## src/rtl/ps2_pkg.sv

```systemverilog
// Shared types and constants for the PS/2 scan-code receiver.
package ps2_pkg;

  localparam logic [7:0] PS2_EXT = 8'hE0;
  localparam logic [7:0] PS2_BRK = 8'hF0;

  typedef struct packed {
    logic       ext;
    logic       brk;
    logic [7:0] code;
  } ps2_evt_t;

  typedef enum logic [2:0] {
    ST_IDLE,
    ST_START,
    ST_DATA,
    ST_PAR,
    ST_STOP
  } ps2_state_t;

endpackage

```

## src/rtl/ps2_evt_fifo.sv

```systemverilog
// Show-ahead event FIFO: dout always presents the head entry while not empty.
module ps2_evt_fifo #(
  parameter int WIDTH = 10,
  parameter int DEPTH = 8
) (
  input  logic                     clk,
  input  logic                     rst,
  input  logic                     push,
  input  logic                     pop,
  input  logic [WIDTH-1:0]         din,
  output logic [WIDTH-1:0]         dout,
  output logic                     full,
  output logic                     empty,
  output logic [$clog2(DEPTH):0]   level
);

  localparam int AW = $clog2(DEPTH);

  logic [WIDTH-1:0] mem [DEPTH];
  logic [AW-1:0]    wr_ptr_reg;
  logic [AW-1:0]    rd_ptr_reg;
  logic [AW:0]      count_reg;
  logic             do_push;
  logic             do_pop;

  assign empty   = (count_reg == '0);
  assign full    = (count_reg == (AW+1)'(DEPTH));
  assign do_pop  = pop && !empty;
  // A push into a full FIFO still lands when the head leaves in the same cycle.
  assign do_push = push && (!full || do_pop);
  assign dout    = mem[rd_ptr_reg];
  assign level   = count_reg;

  always_ff @(posedge clk) begin
    if (do_push) mem[wr_ptr_reg] <= din;
  end

  always_ff @(posedge clk or negedge rst) begin
    if (!rst) begin
      wr_ptr_reg <= '0;
      rd_ptr_reg <= '0;
      count_reg  <= '0;
    end else begin
      if (do_push) wr_ptr_reg <= wr_ptr_reg + AW'(1);
      if (do_pop)  rd_ptr_reg <= rd_ptr_reg + AW'(1);
      case ({do_push, do_pop})
        2'b10:   count_reg <= count_reg + (AW+1)'(1);
        2'b01:   count_reg <= count_reg - (AW+1)'(1);
        default: count_reg <= count_reg;
      endcase
    end
  end

endmodule

```

## src/rtl/ps2_scan_rx.sv

```systemverilog
// PS/2 keyboard receiver: pin sync, clock glitch filter, frame FSM with watchdog,
// E0/F0 prefix merge and an event FIFO with a valid/ready head.
module ps2_scan_rx
  import ps2_pkg::*;
#(
  parameter int CLK_HZ     = 50_000_000,
  parameter int FILT_LEN   = 4,
  parameter int TIMEOUT_US = 2000,
  parameter int FIFO_DEPTH = 8
) (
  input  logic                          clk,
  input  logic                          rst,
  input  logic                          ps2_clk,
  input  logic                          ps2_data,
  output logic                          ev_valid,
  input  logic                          ev_ready,
  output logic [7:0]                    ev_code,
  output logic                          ev_ext,
  output logic                          ev_brk,
  output logic [$clog2(FIFO_DEPTH):0]   ev_level,
  output logic                          err_parity,
  output logic                          err_frame,
  output logic                          err_ovf
);

  localparam int TO_CYC = CLK_HZ / 1_000_000 * TIMEOUT_US;
  localparam int WD_W   = $clog2(TO_CYC + 1);
  localparam int FC_W   = (FILT_LEN > 2) ? $clog2(FILT_LEN) : 1;

  logic [1:0]       clk_sync_reg;
  logic [1:0]       data_sync_reg;
  logic             clk_s;
  logic             data_s;
  logic             filt_reg;
  logic [FC_W-1:0]  filt_cnt_reg;
  logic             fall;

  ps2_state_t       state_reg;
  ps2_state_t       state_next;
  logic [2:0]       bit_cnt_reg;
  logic [7:0]       shift_reg;
  logic             par_reg;
  logic             start_bit_reg;
  logic [WD_W-1:0]  wd_cnt_reg;
  logic             timeout;
  logic             frame_err;
  logic             parity_err;
  logic             byte_ok;

  logic             ext_reg;
  logic             brk_reg;
  ps2_evt_t         evt_reg;
  logic             evt_valid_reg;
  logic             err_parity_reg;
  logic             err_frame_reg;
  logic             err_ovf_reg;

  logic [9:0]       fifo_dout;
  ps2_evt_t         head;
  logic             fifo_full;
  logic             fifo_empty;
  logic             pop;

  assign clk_s  = clk_sync_reg[1];
  assign data_s = data_sync_reg[1];

  always_ff @(posedge clk or negedge rst) begin
    if (!rst) begin
      clk_sync_reg  <= 2'b11;
      data_sync_reg <= 2'b11;
    end else begin
      clk_sync_reg  <= {clk_sync_reg[0], ps2_clk};
      data_sync_reg <= {data_sync_reg[0], ps2_data};
    end
  end

  // The filtered clock flips on the FILT_LEN-th consecutive differing sample.
  assign fall = filt_reg && !clk_s && (filt_cnt_reg == FC_W'(FILT_LEN - 1));

  always_ff @(posedge clk or negedge rst) begin
    if (!rst) begin
      filt_reg     <= 1'b1;
      filt_cnt_reg <= '0;
    end else if (clk_s == filt_reg) begin
      filt_cnt_reg <= '0;
    end else if (filt_cnt_reg == FC_W'(FILT_LEN - 1)) begin
      filt_reg     <= clk_s;
      filt_cnt_reg <= '0;
    end else begin
      filt_cnt_reg <= filt_cnt_reg + FC_W'(1);
    end
  end

  assign timeout = (state_reg != ST_IDLE) && (wd_cnt_reg == WD_W'(TO_CYC));

  always_ff @(posedge clk or negedge rst) begin
    if (!rst) begin
      wd_cnt_reg <= '0;
    end else if (state_reg == ST_IDLE || fall) begin
      wd_cnt_reg <= '0;
    end else if (!timeout) begin
      wd_cnt_reg <= wd_cnt_reg + WD_W'(1);
    end
  end

  always_ff @(posedge clk or negedge rst) begin
    if (!rst) state_reg <= ST_IDLE;
    else      state_reg <= state_next;
  end

  // The edge that leaves IDLE carries the start bit; START judges it on the next cycle.
  always_comb begin
    state_next = state_reg;
    case (state_reg)
      ST_IDLE:  if (fall) state_next = ST_START;
      ST_START: state_next = start_bit_reg ? ST_IDLE : ST_DATA;
      ST_DATA:  if (fall && bit_cnt_reg == 3'd7) state_next = ST_PAR;
      ST_PAR:   if (fall) state_next = ST_STOP;
      ST_STOP:  if (fall) state_next = ST_IDLE;
      default:  state_next = ST_IDLE;
    endcase
    if (timeout) state_next = ST_IDLE;
  end

  always_comb begin
    frame_err  = timeout;
    parity_err = 1'b0;
    byte_ok    = 1'b0;
    case (state_reg)
      ST_START: if (start_bit_reg) frame_err = 1'b1;
      ST_STOP: begin
        if (fall && !timeout) begin
          if (!data_s)                     frame_err  = 1'b1;
          else if (^{shift_reg, par_reg})  byte_ok    = 1'b1;
          else                             parity_err = 1'b1;
        end
      end
      default: ;
    endcase
  end

  always_ff @(posedge clk or negedge rst) begin
    if (!rst) begin
      start_bit_reg <= 1'b1;
      bit_cnt_reg   <= '0;
      shift_reg     <= '0;
      par_reg       <= 1'b0;
    end else if (fall) begin
      case (state_reg)
        ST_IDLE: begin
          start_bit_reg <= data_s;
          bit_cnt_reg   <= '0;
        end
        ST_DATA: begin
          shift_reg   <= {data_s, shift_reg[7:1]};
          bit_cnt_reg <= bit_cnt_reg + 3'd1;
        end
        ST_PAR:  par_reg <= data_s;
        default: ;
      endcase
    end
  end

  always_ff @(posedge clk or negedge rst) begin
    if (!rst) begin
      ext_reg        <= 1'b0;
      brk_reg        <= 1'b0;
      evt_reg        <= '0;
      evt_valid_reg  <= 1'b0;
      err_parity_reg <= 1'b0;
      err_frame_reg  <= 1'b0;
      err_ovf_reg    <= 1'b0;
    end else begin
      err_frame_reg  <= frame_err;
      err_parity_reg <= parity_err;
      err_ovf_reg    <= evt_valid_reg && fifo_full && !pop;
      evt_valid_reg  <= 1'b0;
      if (frame_err || parity_err) begin
        ext_reg <= 1'b0;
        brk_reg <= 1'b0;
      end else if (byte_ok) begin
        if (shift_reg == PS2_EXT) begin
          ext_reg <= 1'b1;
        end else if (shift_reg == PS2_BRK) begin
          brk_reg <= 1'b1;
        end else begin
          evt_reg       <= '{ext: ext_reg, brk: brk_reg, code: shift_reg};
          evt_valid_reg <= 1'b1;
          ext_reg       <= 1'b0;
          brk_reg       <= 1'b0;
        end
      end
    end
  end

  ps2_evt_fifo #(
    .WIDTH (10),
    .DEPTH (FIFO_DEPTH)
  ) u_fifo (
    .clk   (clk),
    .rst   (rst),
    .push  (evt_valid_reg),
    .pop   (pop),
    .din   (evt_reg),
    .dout  (fifo_dout),
    .full  (fifo_full),
    .empty (fifo_empty),
    .level (ev_level)
  );

  assign head       = fifo_dout;
  assign ev_valid   = !fifo_empty;
  assign pop        = ev_valid && ev_ready;
  // Gate the head so stale or uninitialised storage never shows while empty.
  assign ev_code    = ev_valid ? head.code : 8'h00;
  assign ev_ext     = ev_valid && head.ext;
  assign ev_brk     = ev_valid && head.brk;
  assign err_parity = err_parity_reg;
  assign err_frame  = err_frame_reg;
  assign err_ovf    = err_ovf_reg;

endmodule
```

## config.mk

```make
export PLATFORM = asap7
export DESIGN_NAME = ps2_scan_rx
export DESIGN_NICKNAME = d
export VERILOG_FILES = /design/src/rtl/ps2_pkg.sv /design/src/rtl/ps2_evt_fifo.sv /design/src/rtl/ps2_scan_rx.sv
export SDC_FILE = /design/constraint.sdc
export NUM_CORES = 1
export LEC_CHECK = 0
export BUFFER_PORTS_ARGS = -buffer_cell BUFx2_ASAP7_75t_R
export CORE_MARGIN = 2.5
export CORE_UTILIZATION = 55
export CORNER = WC
export CTS_BUF_LIST = BUFx16f_ASAP7_75t_R
export DETAILED_ROUTE_END_ITERATION = 10
export PLACE_DENSITY = 0.81
export SLEW_MARGIN = 40
export SYNTH_ARGS = -nofsm -noshare
export SYNTH_HDL_FRONTEND = slang
export SYNTH_SLANG_ARGS = --single-unit
```

## constraint.sdc

```tcl
# times in ps, capacitances in fF
create_clock -name clk -period 760 [get_ports clk]
set_input_delay 76 -clock clk [delete_from_list [all_inputs] [get_ports clk]]
set_output_delay 76 -clock clk [all_outputs]
set_load 2 [all_outputs]
```

Word level (Yosys, flattened, before mapping)
Memory sizes are Yosys's and may differ from the RTL's.
Index checks and enable logic that the tools add are counted.

word-level totals
  word-level logic and storage cells = 130
  memory bits (writable) = 80
  input bits = 5
  output and inout port bits = 18
  memories kept = 1
  bits in registers = 66

memory list
  name        depth  bits a word  read ports  clocked after Yosys merged registers in  wr ports  RTL line            source
  u_fifo.mem  8      10           1           0                                        1         ps2_evt_fifo.sv:19  logic [WIDTH-1:0] mem [DEPTH];

cells by class
  bitwise operators = 4
  add/sub/neg operators = 7
  muxes and demuxes = 40
  reductions and logical operators = 36
  equal/unequal tests = 20

operators by type and width
  kind                   number
  $mux 17                2
  $mux 1                 25
  $add 17x1->17 const B  1
  $eq 17x17->1 const B   1
  $eq 8x8->1 const B     2
  $mux 3                 5
  $ne 3x3->1 const B     5
  $pmux 3 s5             1
  $reduce_and 2->1       7
  $logic_and 1x1->1      12
  $add 3x1->3 const B    3
  $reduce_xor 9->1       1
  $mux 8                 1
  $pmux 4 s2             1
  $reduce_and 4->1       2
  $eq 3x2->1 const B     2
  $eq 3x3->1 const B     2
  $mux 2                 3
  $pmux 3 s2             1
  $reduce_bool 2->1      3
  $logic_not 1->1        5
  $add 4x1->4 const B    1
  $eq 2x2->1 const B     2
  $eq 4x4->1 const B     1
  13 further kinds       18

Depth between registers and ports, before layout
Gate-level depths: netlist of the first run.

  word-level depth = 9
  mapped depth = 10
  depth with buffers taken out = 10

Hierarchy
A second synthesis of the first run with hierarchy kept.

second synthesis, totals
  cell total of the unflattened synthesis = 817
  area total of the unflattened synthesis = 109.044 um^2

modules (own cells, without submodules)
  module        area an instance (um^2)  seq. area each (um^2)  times used  cells an instance
  ps2_evt_fifo  67.972                   27.119                 1           544
  ps2_scan_rx   41.072                   21.228                 1           273

Least setup slack after synthesis of the first run
Ideal clock, no wire load.

  path kind = register to register
  start = register wd_cnt_reg[0]
  end = register wd_cnt_reg[16]
  slack = 204.2 ps
  library setup time = 35.0 ps
  required time = 725.0 ps
  period minus slack after synthesis = 555.8 ps
  arrival time = 520.8 ps
  buffers on the path = 0
  stages on the path, launching flop included = 7
  cells stage by stage = DFFASRHQNx1 OR5x2 OR5x1 OR4x2 OR3x1 OAI21x1 AND3x2

on the way
  cells in the longest elaborated chain, start to end = 3
  elaborated cells between the ends (all ways) = 6
  those cells by class = add/sub (1); eq/ne (2); mux (2); reduce/logical (1)

RTL lines
  what                                                  RTL line                               source
  from (decl)                                           ps2_scan_rx.sv:44                      logic [WD_W-1:0] wd_cnt_reg;
  from (signal assigned)                                ps2_scan_rx.sv:102                     wd_cnt_reg <= wd_cnt_reg + WD_W'(1);
  $add 17x1->17 / $eq 17x17->1 (equally long branches)  ps2_scan_rx.sv:102, ps2_scan_rx.sv:94
  $mux 17 / $logic_and 1x1->1 (equally long branches)   ps2_scan_rx.sv:101, ps2_scan_rx.sv:94
  $mux 17 / $ne 2x1->1 (equally long branches)          -

Parallel ways exist; a longest one is shown, timed or not. The select of a mux whose other input is x is not followed.
A chain may end at the register's enable or synchronous reset.

Final worst setup path of the first run
Ends and elaborated chain as after synthesis.

==> results of run 1 <==
## per-stage QoR
step	area (um^2)	worst slack [ps]
2_1_floorplan	107.2	204.2
3_3_place_gp	108.9	157.6
3_5_place_dp	110.3	137.4
4_1_cts	117.2	134.8
5_1_grt	118.3	162.2
6_report	118.3	173.4
## worst max-delay path, cell delays in order (launching register included)
cell and delay (ps):
DFFASRHQNx1 123, OR5x2 111, OR5x1 95, OR4x2 85
OR3x1 68, OAI21x1 24, AND3x2 43
## synth_stat cells
cell / instances
DFFHQNx1: 80
OA21x2: 58
AND3x2: 5
BUFx2: 48
AND5x1: 3
AOI211x1: 1
FAx1: 2
XOR2x2: 8
AND2x2: 40
AOI21x1: 52
NOR2x1: 10
OAI22x1: 1
OR4x2: 1
NAND2x1: 112
AND3x1: 46
AND4x1: 22
OAI21x1: 4
OR3x1: 33
INVx1: 77
OR5x1: 2
OA211x2: 43
OR2x2: 8
XNOR2x2: 13
OR5x2: 1
AO21x1: 10
OR4x1: 5
DFFASRHQNx1: 66
TIEHIx1: 1
NAND3x1: 4
XNOR2x1: 1
## cell families after synthesis
family	after synthesis
and+or+nand+nor	292
DFF	146
adders and majority gates	2
buffers and inverters	125
other	1
xor gates and xnor gates	22
AOI/OAI and AO/OA	169
## layer usage
| metal | up-vias | global-route usage (%) |
|---|---|---|
| M1 | 2648 | - |
| M2 | 3765 | 14.49 |
| M3 | 349 | 14.40 |
| M4 | 28 | 1.838 |
| M5 | 0 | 1.393 |
| M6 | 0 | 0 |
| M7 | - | 0 |
## power groups by stage
stage	sequential (uW)	combinational (uW)	clock, uW
after floorplan	200	207	0
after detailed placement	207	231	0
after global placement	206	229	0
final	204	234	209
after global routing	205	245	215
after CTS	204	233	209
## area by class of cell
cell class	count	area share [%]
multi-input cells	485	41.52
flip-flops and latches	146	40.86
clock buffers	18	4.879
repair buffers	58	4.226
inverters	77	2.846
well taps	100	2.464
tie cells	66	2.440
clock inverters	14	0.7639
## how the worst max path moves through the flow
stage	start	endpoint	slack (ps)	cells after the start
2_1_floorplan	wd_cnt_reg[0]	wd_cnt_reg[16]	204	6
3_3_place_gp	u_fifo.level[2]	u_fifo.level[3]	158	10
4_1_cts	u_fifo.level[2]	u_fifo.level[3]	135	10
3_5_place_dp	u_fifo.level[2]	u_fifo.level[3]	137	10
6_report	wd_cnt_reg[0]	wd_cnt_reg[16]	173	6
5_1_grt	wd_cnt_reg[0]	wd_cnt_reg[16]	162	6
==> impl_metrics.json, run 1 <==
{
  "finalHoldViolCount": 0,
  "drc_errors": 0,
  "dp_cells": 919,
  "netlist_instances": 757,
  "fmax_mhz": 1705,
  "fin_util_pct": 63.91,
  "grt_max_degree": 62,
  "worstHoldStart": "ps2_clk",
  "drive_above_1_share_pct": 30.79,
  "wl_m3_um": 1012,
  "seq_power_share_pct": 31.5,
  "cts_hold_buf": 2,
  "slew_violations": 0,
  "synth.area.top_cells": "DFFASRHQNx1 24%, DFFHQNx1 22%, NAND2x1 9.4%",
  "ir_drop_uv": 2735,
  "synthXorXnorAreaFrac_pct": 3.394,
  "rr_startpoint": "wd_cnt_reg[0]",
  "cts_setup_buffers": 0,
  "tightest_slew_ps": 178.2,
  "yosysWarningCount": 1,
  "slew_headroom_pct": 44.30,
  "stdcell_count": 964,
  "synth_top_area_share_pct": 23.97,
  "layout_commonest_cell": "NAND2x1",
  "clock-sinks": 146,
  "m4_length_um": 174,
  "grt_pass1_vias": 6317,
  "synth-seq-cells": 146,
  "path_class": "reg -> reg",
  "wl_per_cell_um": 1.966,
  "seq_area_um2": 48.35,
  "largest_reg_flops": 80,
  "cts_tree": "built",
  "grt_pass1_wl_um": 3074,
  "dp_hpwl_um": 1355,
  "period_share_pct": 77.18,
  "firstDrtPassIters": 4,
  "hp-class": "in -> reg",
  "dieArea_um2": 352.5,
  "avgSynthCellArea_um2": 0.1379,
  "grt.overflow.total": 0,
  "end_kind": "flip-flop",
  "start_util_pct": 56.38,
  "drt-total-wl_um": 1895,
  "drtAntennaViolNets": 0,
  "rows": 50,
  "clock_latency_ps": 84,
  "regToRegSetupSlack_ps": 173,
  "p_per_area_nw_per_um2": 5462,
  "ctsResizeCount": 0,
  "numCtsBuffers": 17,
  "clock_path_buffers": 2,
  "arrival_ps": 634,
  "highest_layer": "M5",
  "holdWs_ps": 18.56,
  "fin_setup_tns_ps": 0,
  "synth-compound-area-share_pct": 17.88,
  "grt_usage_pct": 6.660,
  "ff2ff_path_depth": 6,
  "rsz0062_at_grt": "no",
  "setup_viol": 0,
  "fin_nets": 858,
  "mostFrequentLayoutCells": "112 x NAND2x1, 80 x DFFHQNx1, 78 x INVx1",
  "power_frac_clock_pct": 32.3,
  "clock_skew_ps": 9.705,
  "syn2layout_area_growth_pct": 13.35,
  "ys_types": 30,
  "port_buffers": 22,
  "internal_power_uw": 427.3,
  "place.gp.congestion": 0.5345,
  "layout_min_cycle_time_ps": 586.6,
  "h-tree-depth": 4,
  "status": "complete, no violations",
  "drt-initial-drc-count": 213,
  "synth_area_um2": 104.4,
  "die_x_um": 18.78,
  "pin_count": 23,
  "seq_area_frac_synth_pct": 46.31,
  "core_region_area_um2": 185.2,
  "fill_cells": 847,
  "p_leak_uw": 1.435,
  "antenna_cells": 0,
  "swShare_pct": 33.67,
  "cap_violations": 0,
  "finalPower_uw": 646.3,
  "yosys.area_share.adder_pct": 0.3911,
  "yosys.area.top_type": "DFFASRHQNx1",
  "p_comb_share_pct": 36.2,
  "wl_m2_um": 680,
  "whs_endpoint": "clk_sync_reg[0]",
  "synthSimpleGateAreaFrac_pct": 25.41,
  "fp.dieH_um": 18.78,
  "vias": 6790,
  "min_path_cells": 2,
  "required_ps": 808,
  "multi_input_area_um2": 49.13,
  "path_clk_slew_ps": 17,
  "critPathMaxFanout": 7,
  "synth_comb_area_leader": "simple AND/OR/NAND/NOR gates",
  "startpoint_type": "flip-flop",
  "routed_via_density": 7.044,
  "power_switching_uw": 217.6,
  "root_buffer": "BUFx16f",
  "worst_r2r_endpoint": "wd_cnt_reg[16]"
}
(Power assumes the default switching activity.)
==> inputs of run 2 (changes only) <==
--- a/config.mk
+++ b/config.mk
@@ -11,7 +11,7 @@
 export CORNER = WC
 export CTS_BUF_LIST = BUFx16f_ASAP7_75t_R
 export DETAILED_ROUTE_END_ITERATION = 10
-export PLACE_DENSITY = 0.81
+export PLACE_DENSITY = 0.84
 export SLEW_MARGIN = 40
 export SYNTH_ARGS = -nofsm -noshare
 export SYNTH_HDL_FRONTEND = slang
==> constraint.sdc (replaced) <==
# times in ps, capacitances in fF
create_clock -name clk -period 470 [get_ports clk]
set_input_delay 47 -clock clk [delete_from_list [all_inputs] [get_ports clk]]
set_output_delay 47 -clock clk [all_outputs]
set_load 2 [all_outputs]
==> impl_metrics.json, run 2 (synthesis results as in run 1) <==
{
  "setup_slack_ps": -31.38,
  "fmax_mhz": 1994,
  "p_per_area_nw_per_um2": 9058,
  "clock-sinks": 146,
  "finalHoldViolCount": 0,
  "drt-initial-drc-count": 125,
  "fp.dieH_um": 18.78,
  "startpoint_type": "flip-flop",
  "pre_cts_ws_ps": -31.62,
  "clock_latency_ps": 82,
  "largest_reg_flops": 80,
  "regToRegSetupSlack_ps": -31,
  "fin_nets": 893,
  "clock_path_buffers": 2,
  "required_ps": 522,
  "end_kind": "flip-flop",
  "mostFrequentLayoutCells": "100 x NAND2x1, 80 x DFFHQNx1, 76 x INVx1",
  "grt_pass1_vias": 6431,
  "port_buffers": 22,
  "rows": 50,
  "start_util_pct": 56.38,
  "drive_above_1_share_pct": 35.71,
  "grt.overflow.total": 0,
  "grt_usage_pct": 6.774,
  "layout_min_cycle_time_ps": 501.4,
  "rsz0062_at_grt": "yes",
  "status": "complete, but fails checks",
  "dp_hpwl_um": 1340,
  "layout_commonest_cell": "NAND2x1",
  "ir_drop_uv": 3994,
  "root_buffer": "BUFx16f",
  "setup_viol": 12,
  "seq_area_um2": 48.35,
  "drtAntennaViolNets": 0,
  "cts_tree": "built",
  "multi_input_area_um2": 50.23,
  "path_class": "reg -> reg",
  "finalPower_uw": 1122,
  "critPathMaxFanout": 4,
  "stdcell_count": 999,
  "p_leak_uw": 1.526,
  "h-tree-depth": 4,
  "wl_per_cell_um": 1.920,
  "grt_pass1_wl_um": 3104,
  "drt-total-wl_um": 1918,
  "period_share_pct": 106.7,
  "cap_violations": 0,
  "antenna_cells": 0,
  "arrival_ps": 553,
  "slew_violations": 0,
  "tightest_slew_ps": 172.7,
  "drc_errors": 0,
  "violations": "setup timing",
  "die_x_um": 18.78,
  "place.gp.congestion": 0.5313,
  "core_region_area_um2": 185.2,
  "dieArea_um2": 352.5,
  "firstDrtPassIters": 6,
  "syn2layout_area_growth_pct": 18.62,
  "pin_count": 23,
  "slew_headroom_pct": 46.03,
  "fin_util_pct": 66.87,
  "grt_max_degree": 53,
  "numCtsBuffers": 17,
  "vias": 7093,
  "hp-class": "in -> async",
  "fill_cells": 812,
  "dp_cells": 953,
  "path_clk_slew_ps": 17,
  "clock_skew_ps": 7.722,
  "routed_via_density": 7.100,
  "ff2ff_path_depth": 6
}
## run 2: cell count changes in the layout (fill, tap and decap cells not counted), moves of 4 or more
cell | before | now
BUFx3 | 20 | 16
NAND2x1 | 112 | 100
BUFx12f | 0 | 7
BUFx2 | 33 | 59
NAND2x2 | 0 | 12
BUFx4f | 0 | 5
## run 2: worst max-delay path, cell delays in order, from the launching register on
cell	delay, ps
DFFASRHQNx1	91
OR5x2	93
OR5x1	80
OR4x2	72
OR3x1	65
OAI21x1	26
AND3x2	44
## run 2: metrics by stage
stage	hold slack (ps)	setup TNS [ps]	instance area (um^2)
after floorplan	4.158	-214.5	107.7
after global placement	53.98	-29.50	113.3
after detailed placement	53.98	-50.06	113.5
after CTS	4.994	-190.8	122.6
after global routing	11.77	-361.1	123.8
final	12.76	-192.0	123.8
## run 2: where the power goes
part | switching [uW] | internal [uW] | total [uW]
logic | 225 | 240 | 465
clock network | 130 | 214 | 344
registers | 20.5 | 291 | 312
## run 2: layout make-up
| class | count | area share, % |
|---|---|---|
| Multi-Input combinational cell | 485 | 40.56 |
| Sequential cell | 146 | 39.04 |
| Timing Repair Buffer | 93 | 7.253 |
| Clock buffer | 18 | 4.663 |
| Inverter | 77 | 2.743 |
| Tap cell | 100 | 2.355 |
| Tie cell | 66 | 2.331 |
| Clock inverter | 14 | 1.048 |
## run 2: worst paths after layout
path | startpoint | to
min | rst | data_sync_reg[1]
min in group clk | ps2_data | data_sync_reg[0]
min reg2reg | clk_sync_reg[0] | clk_sync_reg[1]
max reg2reg | wd_cnt_reg[1] | wd_cnt_reg[16]
max | wd_cnt_reg[1] | wd_cnt_reg[16]
max in group asynchronous | rst | evt_reg[4]
## run 2: repair_timing
item / in CTS / in global routing
setup buffers: 3 / 1
endpoints found under the hold margin: 2 / 10
hold buffers: 4 / 2
pin swaps: 15 / 16
endpoints found under the setup margin: 14 / 23
cloned: 2 / 0
gates resized for setup: 34 / 10
## run 2: layer usage
| layer | vias to the layer above | wire length, um | GRT usage, % |
|---|---|---|---|
| M7 | - | 0 | 0 |
| M6 | 0 | 0 | 0 |
| M5 | 0 | 28 | 1.485 |
| M4 | 39 | 180 | 1.692 |
| M3 | 420 | 1031 | 14.93 |
| M2 | 3916 | 677 | 14.48 |
| M1 | 2718 | - | - |
==> inputs of run 3 (changes only) <==
--- a/config.mk
+++ b/config.mk
@@ -10,8 +10,9 @@
 export CORE_UTILIZATION = 55
 export CORNER = WC
 export CTS_BUF_LIST = BUFx16f_ASAP7_75t_R
+export CTS_CLUSTER_SIZE = 8
 export DETAILED_ROUTE_END_ITERATION = 10
-export PLACE_DENSITY = 0.84
+export PLACE_DENSITY = 0.81
 export SLEW_MARGIN = 40
 export SYNTH_ARGS = -nofsm -noshare
 export SYNTH_HDL_FRONTEND = slang
==> constraint.sdc (replaced) <==
# times in ps, capacitances in fF
create_clock -name clk -period 640 [get_ports clk]
set_input_delay 64 -clock clk [delete_from_list [all_inputs] [get_ports clk]]
set_output_delay 64 -clock clk [all_outputs]
set_load 2 [all_outputs]
==> impl_metrics.json, run 3 (synthesis results as in run 1) <==
{
  "status": "complete, no violations",
  "slew_violations": 0,
  "fp.dieH_um": 18.78,
  "path_class": "reg -> reg",
  "dp_cells": 917,
  "final_cell_area_um2": 117.9,
  "cap_violations": 0,
  "dp_hpwl_um": 1326,
  "fmax_mhz": 1749,
  "fin_nets": 853,
  "stdcell_count": 958,
  "rsz0062_at_grt": "no",
  "syn2layout_area_growth_pct": 12.92,
  "cts_setup_buffers": 0,
  "critPathMaxFanout": 6,
  "drive_above_1_share_pct": 29.95,
  "arrival_ps": 621,
  "end_kind": "flip-flop",
  "wl_per_cell_um": 1.969,
  "regToRegSetupSlack_ps": 68,
  "max_stage_delay_ps": 119,
  "fin_setup_tns_ps": 0,
  "routed_via_density": 7.098,
  "hp-class": "in -> reg",
  "layout_min_cycle_time_ps": 571.6,
  "drtAntennaViolNets": 0,
  "cts_tree": "built",
  "startpoint_type": "flip-flop",
  "clock_path_buffers": 2,
  "grt_usage_pct": 6.644,
  "core_region_area_um2": 185.2,
  "p_leak_uw": 1.417,
  "clock-sinks": 146,
  "ctsResizeCount": 0,
  "numCtsBuffers": 17,
  "path_clk_slew_ps": 17,
  "layout_commonest_cell": "NAND2x1",
  "finalHoldViolCount": 0,
  "place_area_um2": 110.0,
  "grt.overflow.total": 0,
  "cp_slowest_cell": "DFFASRHQNx1",
  "required_ps": 690,
  "p_per_area_nw_per_um2": 6553,
  "critical_path.cell_chain": "OR5x2 > OR5x1 > OR4x2 > OR3x1 > OAI21x1 > AND3x2",
  "cts_hold_buf": 2,
  "start_util_pct": 56.38,
  "root_buffer": "BUFx16f",
  "holdWs_ps": 5.940,
  "pin_count": 23,
  "largest_reg_flops": 80,
  "drc_errors": 0,
  "port_buffers": 22,
  "drt-initial-drc-count": 176,
  "vias": 6800,
  "dieArea_um2": 352.5,
  "slew_headroom_pct": 44.17,
  "grt_max_degree": 57,
  "grt_pass1_vias": 6343,
  "pre_cts_ws_ps": 78.40,
  "tightest_slew_ps": 178.7,
  "place.gp.congestion": 0.5357,
  "period_share_pct": 89.32,
  "antenna_cells": 0,
  "firstDrtPassIters": 4,
  "h-tree-depth": 4,
  "mostFrequentLayoutCells": "112 x NAND2x1, 81 x INVx1, 80 x DFFHQNx1",
  "setup_slack_ps": 68.38,
  "clock_skew_ps": 12.58,
  "drt-total-wl_um": 1886,
  "ir_drop_uv": 3578,
  "grt_pass1_wl_um": 3050,
  "rows": 50,
  "setup_viol": 0,
  "die_x_um": 18.78,
  "clock_latency_ps": 86
}
## run 3: cell types whose count changed in the layout (fill, tap and decap cells not counted), moves of 3 or more
cell	previous run	this run
BUFx2	59	34
NAND2x1	100	112
NAND2x2	12	0
BUFx12f	7	2
BUFx4f	5	0
INVx1	76	81
INVx3	6	3
## run 3: worst paths after layout
check,from,end,depth (start not counted)
worst min-delay path,ps2_clk,clk_sync_reg[0],2
worst max register to register,wd_cnt_reg[1],wd_cnt_reg[16],6
worst min register to register,clk_sync_reg[0],clk_sync_reg[1],1
max in group asynchronous,rst,u_fifo.rd_ptr_reg[2],4
min in group asynchronous,rst,filt_reg,3
worst max-delay path,wd_cnt_reg[1],wd_cnt_reg[16],6
## run 3: worst max-delay path, delay by kind of cell (launching register included)
| kind | cells | cell delay (ps) |
|---|---|---|
| simple gates | 5 | 391 |
| flops | 1 | 119 |
| compound gates | 1 | 23 |
## run 3: through the flow
step           total power, uW  util (%)
6_report                 772.4     63.66
5_1_grt                  795.3     63.66
4_1_cts                  763.4     62.99
3_5_place_dp             521.8     59.39
3_3_place_gp             517.2     58.91
2_1_floorplan            483.6         -
## run 3: power by group
part	internal [uW]	switching, uW	leakage [uW]
Sequential	214	26.3	0.381
Combinational	145	143	0.900
Clock	154	89.3	0.136
## run 3: metal layers
| layer | vias to the layer above | wire length, um | global-route usage (%) |
|---|---|---|---|
| M7 | - | 0 | 0 |
| M2 | 3791 | 661 | 14.05 |
| M3 | 350 | 1026 | 14.71 |
| M5 | 0 | 23 | 1.301 |
| M4 | 22 | 175 | 1.894 |
| M1 | 2637 | - | - |
| M6 | 0 | 0 | 0 |
## run 3: layout make-up
type | count | area (um^2)
clock buffers | 18 | 5.774
clock inverters | 13 | 0.7436
fillers | 869 | 67.29
inverters | 77 | 3.368
multi-input cells | 485 | 49.13
flip-flops and latches | 146 | 48.35
well taps | 100 | 2.916
tie cells | 66 | 2.887
repair buffers | 53 | 4.709
